--- src/rtl/regfile_write_arbiter.sv ---
// Purpose : round-robin arbiter that shares the single register-file write port among N_REQ writeback sources.
// Latency : req_ready is combinational in the request cycle; load_en/wr_data/grant_id/wr_fire are registered one cycle after the handshake.
// Backpressure: a request stalls (req_ready=0) while another requester wins, while hold=1, or while reset=1; the request must stay stable until it is granted.
//
// Ports:
//   clock, reset      rising-edge clock, synchronous active-high reset
//   hold              suppresses any grant in the current cycle
//   req_valid         per-requester write request
//   req_addr          packed addresses, requester i at [i*ADDR_WIDTH +: ADDR_WIDTH]
//   req_data          packed data, requester i at [i*DATA_WIDTH +: DATA_WIDTH]
//   req_ready         combinational one-hot grant
//   load_en           registered one-hot load enables, one per register
//   wr_data           registered write data shared by all registers
//   grant_id          registered index of the last winner
//   wr_fire           registered strobe, 1 in the cycle after any grant
//
// Build option: REGFILE_ZERO_REG_EN makes register 0 hardwired zero. A write to
// address 0 still handshakes and fires, but load_en stays all-zero.

module regfile_write_arbiter #(
    parameter int N_REQ      = 4,
    parameter int DATA_WIDTH = 8,
    parameter int ADDR_WIDTH = 3
) (
    input  logic                            clock,
    input  logic                            reset,
    input  logic                            hold,
    input  logic [N_REQ-1:0]                req_valid,
    input  logic [N_REQ*ADDR_WIDTH-1:0]     req_addr,
    input  logic [N_REQ*DATA_WIDTH-1:0]     req_data,
    output logic [N_REQ-1:0]                req_ready,
    output logic [(1<<ADDR_WIDTH)-1:0]      load_en,
    output logic [DATA_WIDTH-1:0]           wr_data,
    output logic [$clog2(N_REQ)-1:0]        grant_id,
    output logic                            wr_fire
);

    localparam int ID_W  = $clog2(N_REQ);
    localparam int N_REG = 1 << ADDR_WIDTH;

    // Registered write command that drives the register file.
    typedef struct packed {
        logic [N_REG-1:0]      load_en;
        logic [DATA_WIDTH-1:0] data;
        logic [ID_W-1:0]       id;
        logic                  fire;
    } wr_cmd_t;

    wr_cmd_t         cmd_q;
    wr_cmd_t         cmd_d;
    logic [ID_W-1:0] rr_ptr;
    logic [ID_W-1:0] ptr_d;

    logic            grant_any;
    logic [ID_W-1:0] grant_idx;

    logic [ADDR_WIDTH-1:0] addr_arr [N_REQ];
    logic [DATA_WIDTH-1:0] data_arr [N_REQ];
    logic [ADDR_WIDTH-1:0] sel_addr;
    logic [DATA_WIDTH-1:0] sel_data;
    logic [N_REG-1:0]      dec;

    // Unpack the flat request buses so the winner can be selected by index.
    for (genvar i = 0; i < N_REQ; i++) begin : g_unpack
        assign addr_arr[i] = req_addr[i*ADDR_WIDTH +: ADDR_WIDTH];
        assign data_arr[i] = req_data[i*DATA_WIDTH +: DATA_WIDTH];
    end

    // Rotating-priority search starting at rr_ptr. The candidate index is
    // wrapped by subtraction, so it stays below N_REQ even when N_REQ is not
    // a power of two.
    always_comb begin : arb
        int              cand;
        logic [ID_W-1:0] cand_idx;
        cand      = 0;
        cand_idx  = '0;
        grant_any = 1'b0;
        grant_idx = '0;
        for (int k = 0; k < N_REQ; k++) begin
            cand = int'(rr_ptr) + k;
            if (cand >= N_REQ) begin
                cand = cand - N_REQ;
            end
            cand_idx = cand[ID_W-1:0];
            if (!grant_any && req_valid[cand_idx]) begin
                grant_any = 1'b1;
                grant_idx = cand_idx;
            end
        end
        // Reset also blocks the grant so that no handshake can complete
        // while the block is being cleared.
        if (reset || hold) begin
            grant_any = 1'b0;
        end
    end

    always_comb begin
        req_ready = '0;
        if (grant_any) begin
            req_ready[grant_idx] = 1'b1;
        end
    end

    assign sel_addr = addr_arr[grant_idx];
    assign sel_data = data_arr[grant_idx];

    // Address decode into the per-register load enables.
    always_comb begin
        dec           = '0;
        dec[sel_addr] = 1'b1;
`ifdef REGFILE_ZERO_REG_EN
        // Register 0 reads as zero: the write is accepted but never loaded.
        if (sel_addr == '0) begin
            dec = '0;
        end
`else
`endif
    end

    // Next registered command and pointer. Without a grant the data and id
    // are held, and only the strobes drop.
    always_comb begin
        cmd_d         = cmd_q;
        cmd_d.load_en = '0;
        cmd_d.fire    = 1'b0;
        ptr_d         = rr_ptr;
        if (grant_any) begin
            cmd_d.load_en = dec;
            cmd_d.data    = sel_data;
            cmd_d.id      = grant_idx;
            cmd_d.fire    = 1'b1;
            ptr_d         = (grant_idx == ID_W'(N_REQ - 1)) ? '0 : grant_idx + ID_W'(1);
        end
    end

    always_ff @(posedge clock) begin
        if (reset) begin
            cmd_q  <= '0;
            rr_ptr <= '0;
        end else begin
            cmd_q  <= cmd_d;
            rr_ptr <= ptr_d;
        end
    end

    assign load_en  = cmd_q.load_en;
    assign wr_data  = cmd_q.data;
    assign grant_id = cmd_q.id;
    assign wr_fire  = cmd_q.fire;

endmodule

--- config.mk ---
export PLATFORM = ihp-sg13g2
export DESIGN_NAME = regfile_write_arbiter
export DESIGN_NICKNAME = d
export VERILOG_FILES = /design/src/rtl/regfile_write_arbiter.sv
export SDC_FILE = /design/constraint.sdc
export NUM_CORES = 1
export LEC_CHECK = 0
export BUFFER_PORTS_ARGS = -buffer_cell sg13g2_buf_2
export CORE_UTILIZATION = 45
export CTS_CLUSTER_DIAMETER = 60
export CTS_CLUSTER_SIZE = 7
export DETAILED_ROUTE_END_ITERATION = 8
export GPL_TIMING_DRIVEN = 0
export PLACE_DENSITY_LB_ADDON = 0.3
export RECOVER_POWER = 25
export SYNTH_ARGS = -nofsm -noshare
export SYNTH_HDL_FRONTEND = slang
export SYNTH_SLANG_ARGS = --single-unit
--- constraint.sdc ---
create_clock -name clock -period 2.9 [get_ports clock]
set_clock_uncertainty 0.05 [all_clocks]
set_input_delay 0.725 -clock clock [delete_from_list [all_inputs] [get_ports clock]]
set_output_delay 0.725 -clock clock [all_outputs]
set_load 0.02 [all_outputs]
# Yosys cells after proc, flatten, opt, wreduce, memory -nomap -nowiden
# Cells that the tools add are included.
totals:
  ff_bits: 21
  wordCells: 73
  input_bits: 51
  out_inout_bits: 23
op_classes:
  n_lt_le_gt_ge: 13
  bitwise_logic: 2
  n_reduce_logical: 10
  muxes: 34
  eq_ne: 1
  add_sub_neg: 8
ops:
  columns: ["cell", "n"]
  rows:
  - ["2-bit two-way mux", 9]
  - ["8-bit binary-select mux with 2-bit select", 1]
  - ["8-bit two-way mux", 2]
  - ["2-bit by 3-bit < comparator with 1-bit output, second input constant", 5]
  - ["3-bit greater-or-equal comparator, second input constant", 4]
  - ["1-bit two-way mux", 12]
  - ["1-bit binary-select mux with 2-bit select", 4]
  - ["2-bit by 1-bit subtractor with 2-bit output, second input constant", 4]
  - ["2-bit by 2-bit adder with 3-bit output, second input constant", 2]
  - ["3-bit binary-select mux with 2-bit select", 1]
  - ["3-bit two-way mux", 2]
  - ["1-bit logical AND", 5]
  - ["3-bit by 4-bit < comparator with 1-bit output, second input constant", 1]
  - ["4-bit two-way mux", 1]
  - ["2-bit by 1-bit adder with 3-bit output, second input constant", 1]
  - ["1-bit demux with 3-bit select", 1]
  - ["2-bit by 3-bit greater-or-equal comparator with 1-bit output, second input constant", 1]
  - ["3-bit by 1-bit greater-or-equal comparator with 1-bit output, second input constant", 1]
  - ["1-bit zero test", 3]
  - ["2-bit NOT with 3-bit output", 1]
  - ["2-bit by 1-bit adder with 2-bit output, second input constant", 1]
  - ["1-bit demux with 2-bit select", 1]
  - ["2-bit equality test, second input constant", 1]
  - ["2-bit by 1-bit greater-or-equal comparator with 1-bit output, second input constant", 1]
  - ["other kinds (3)", 3]

# Longest topological paths before layout
logic_depth:
  word_depth: 22
  mapped_depth: 8
  ltp_nobuf: 6

# Worst setup path after synthesis
# No wires, ideal clock.
synth_timing:
  path_type: "in2out"
  from: "input port req_valid[0]"
  to: "output port req_ready[2]"
  stages: 7
  arrival_ns: 1.525
  path_buffers: 2
  slack_ns: 0.600
  t_required_ns: 2.125
  cell_sequence: "a21oi_1 o21ai_1 a21oi_1 buf_2 buf_4 inv_1 nor3_1"
synth_via:
  elab_chain_cells: 17
  word_cells_on_any_way: 29
  classes_between: "order compare: 2; mux: 20; reduce/logical: 7"
synth_lines:
  columns: ["element", "line", "text"]
  rows:
  - ["start: declaration", "28", "input logic [N_REQ-1:0] req_valid,"]
  - ["1-bit binary-select mux with 2-bit select", "85", "if (!grant_any && req_valid[cand_idx]) begin"]
  - ["1-bit two-way mux (not written as such)", "85", null]
  - ["1-bit two-way mux", "85", null]
  - ["1-bit zero test", "85", null]
  - ["1-bit logical AND", "85", null]
  - ["1-bit two-way mux", "85", null]
  - ["1-bit zero test", "85", null]
  - ["1-bit logical AND", "85", null]
  - ["1-bit two-way mux", "85", null]
  - ["1-bit zero test", "85", null]
  - ["1-bit logical AND", "85", null]
  - ["2-bit two-way mux", "85", null]
  - ["2-bit by 3-bit < comparator with 1-bit output (not written as such) / 2-bit by 1-bit greater-or-equal comparator with 1-bit output (equally long branches)", "100", "req_ready[grant_idx] = 1'b1;"]
  - ["1-bit logical AND (not written as such)", "100", null]
  - ["1-bit two-way mux (not written as such)", "100", null]
  - ["1-bit demux with 2-bit select", "100", null]
  - ["4-bit two-way mux (*)", "99", "if (grant_any) begin"]
  - ["end: declaration", "31", "output logic [N_REQ-1:0] req_ready,"]
# Mark *: on every way between the ends. The rest lies on a longest branch, timed or not. The select of a mux whose other input is x is not followed.

# Worst setup path in the final report
# Same ends and word-level chain as after synthesis.

==> flow_summary.json <==
{
  "status": "finished clean",
  "grt_use_total": 0.07348,
  "clockBufferDepth": 2,
  "finalCriticalPeriod_ns": 2.737,
  "avgRoutedWirePerCell_um": 25.10,
  "drc_errors": 0,
  "yosysWarnings": 1,
  "dp_slack_ns": 0.1360,
  "crit_required_ns": 2.12,
  "maxCapViolations": 0,
  "hp-class": "reg2reg",
  "ir_worst_vdd_mv": 1.745,
  "htree_levels": 2,
  "die_y_um": 104.5,
  "end_kind": "output pin",
  "clk_latency_ns": 0.20,
  "drt_iter0_drc": 107,
  "path_class": "in2out",
  "setup.worst_path.start_class": "input port",
  "critPathMaxFanout": 8,
  "grt_first_pass_wirelength_mm": 8.582,
  "grt_max_degree": 9,
  "cp_slowest_stage_delay_ns": 0.21,
  "total_power_uw": 672.0,
  "cts_tree": "built",
  "cpMostUsedCell": "buf_2",
  "ys.flop_type": "dfrbpq_1",
  "ant_nets": 0,
  "tightest_slew_ns": 0.2691,
  "ys_ff_latch": 21,
  "yosysMostFrequentCell": "dfrbpq_1",
  "die_w_um": 104.5,
  "cts_resized": 0,
  "nNetsFinal": 269,
  "path_cells": "buf_2 > a21oi_1 > o21ai_1 > a21oi_1 > buf_2 > buf_4 > buf_1 > inv_1 > nor3_1 > buf_2",
  "drv_fanout": 0,
  "cts.hold.buffers_added": 0,
  "grt_pass1_vias": 1191,
  "firstDrtPassIters": 6,
  "seq_area_frac_synth": 0.4737,
  "diodes": 0,
  "maxSlewViolCount": 0,
  "syn2layout_area_growth_pct": 41.27,
  "gp_congestion": 0.5881,
  "critical_path_buf_inv_count": 6,
  "fin_crit_sh": 0.9437,
  "fin_hold_ws_ns": 0.2568,
  "fin_ws_ns": 0.1633,
  "vias": 1122,
  "drive_gt1_frac": 0.3333,
  "via_per_inst": 5.123,
  "netlist_area_mm2": 0.002172,
  "synth_top_area_cell": "dfrbpq_1",
  "num_rows": 18,
  "avgSynthCellArea_um2": 19.39,
  "io-pin-count": 74,
  "port_buffers": 73,
  "synth_common_cells": "21 x dfrbpq_1, 13 x nand2b_1, 12 x nand2_1",
  "leakage_uw": 0.1182,
  "hold_viol_final": 0,
  "dp.cells": 211,
  "setup_violations": 0,
  "core_mm2": 0.004703,
  "antenna_found_initial": 0,
  "nFillCells": 250,
  "fmax_mhz": 365.4,
  "syn_inst": 112,
  "cts-root-buf": "buf_2",
  "taps": 0,
  "hpwl_mm": 4.638,
  "synth_top_cell_area_share": 0.4737,
  "synthDistinctLibCells": 22,
  "cts_made_buffers": 5,
  "synth_area_leaders": "dfrbpq_1 47%, mux4_1 19%, nand2b_1 5.4%, o21ai_1 4.2%, nand2_1 4.0%",
  "overflow": 0,
  "p_per_area_mw_per_mm2": 219.0,
  "layout.cells.non_filler": 219,
  "clk_pin_slew_ns": 0.07,
  "tns_ns": 0,
  "relSlewSlack": 0.8927,
  "dieArea_mm2": 0.01091,
  "clock_sinks": 21,
  "wl_mm": 5.496,
  "cts_setup_buffers": 0,
  "critical_path_arrival_ns": 1.96,
  "start_util": 0.4618,
  "cp_slowest_cell": "buf_1",
  "crit_family": "buffers and inverters",
  "rsz0062_at_grt": "no"
}
-- cells by family after synthesis --
family / synth area share
compound gates: 0.07769
xor+xnor: 0.006683
buf+inv: 0.05848
flops: 0.4737
mux: 0.2013
other cells: 0.003342
simple gates: 0.1788
-- metal layers --
layer	routed length, um	vias to the layer above	track usage
Metal5	0	-	0
Metal4	67	0	0
Metal2	3188	498	0.2022
Metal1	-	608	-
Metal3	2240	16	0.1047
-- layout make-up --
cell class | count | area (um2) | share of cell area
timing repair buffer | 79 | 685.8 | 0.2235
tie | 21 | 152.4 | 0.04967
multi-input combinational | 77 | 1012 | 0.3300
clock buffer | 5 | 45.36 | 0.01478
inverter | 5 | 27.22 | 0.008870
clock inverter | 3 | 16.33 | 0.005322
buffer | 8 | 99.79 | 0.03253
sequential | 21 | 1029 | 0.3353
-- report_power, final --
group	switching, uW	internal [uW]
Combinational	68.1	82.8
Sequential	5.99	413
Clock	64.1	37.6
-- flip-flops by register name (all words and copies together), names as in the netlist --
register,flops
grant_id,2
load_en,8
rr_ptr,2
wr_data,8
wr_fire,1
-- worst paths after layout --
kind | slack, ns | start | endpoint | cells after the start
max | 0.16 | req_valid[0] | req_ready[2] | 10
min | 0.26 | wr_data[4] | wr_data[4] | 2
max reg2reg | 1.23 | rr_ptr[1] | wr_data[6] | 8
min reg2reg | 0.26 | wr_data[4] | wr_data[4] | 2
-- placed cells by master, fill, tap and decap left out, types with 2 or more instances in the layout --
cell type,instances
dfrbpq_1,21
buf_8,2
o21ai_1,10
inv_1,8
nand2_1,11
nand2_2,2
buf_1,21
nor3_1,4
nand2b_1,13
tiehi,21
buf_2,68
nor2b_1,2
mux4_1,11
and2_1,4
a21oi_1,7
nor2_1,8
-- stage by stage --
step	cell area, um2	utilization
floorplan	2317	-
detailed placement	3023	0.6427
finish	3068	0.6524
global placement	2979	0.6335
CTS	3084	0.6559
global route	3068	0.6524
-- worst register-to-register path, stage delays in order (launching register included) --
cell,delay (ns)
dfrbpq_1,0.26
mux2_1,0.19
a221oi_1,0.19
buf_8,0.15
buf_8,0.08
buf_1,0.24
mux4_1,0.29
nand2_1,0.04
o21ai_1,0.05
(Power assumes the default switching activity.)
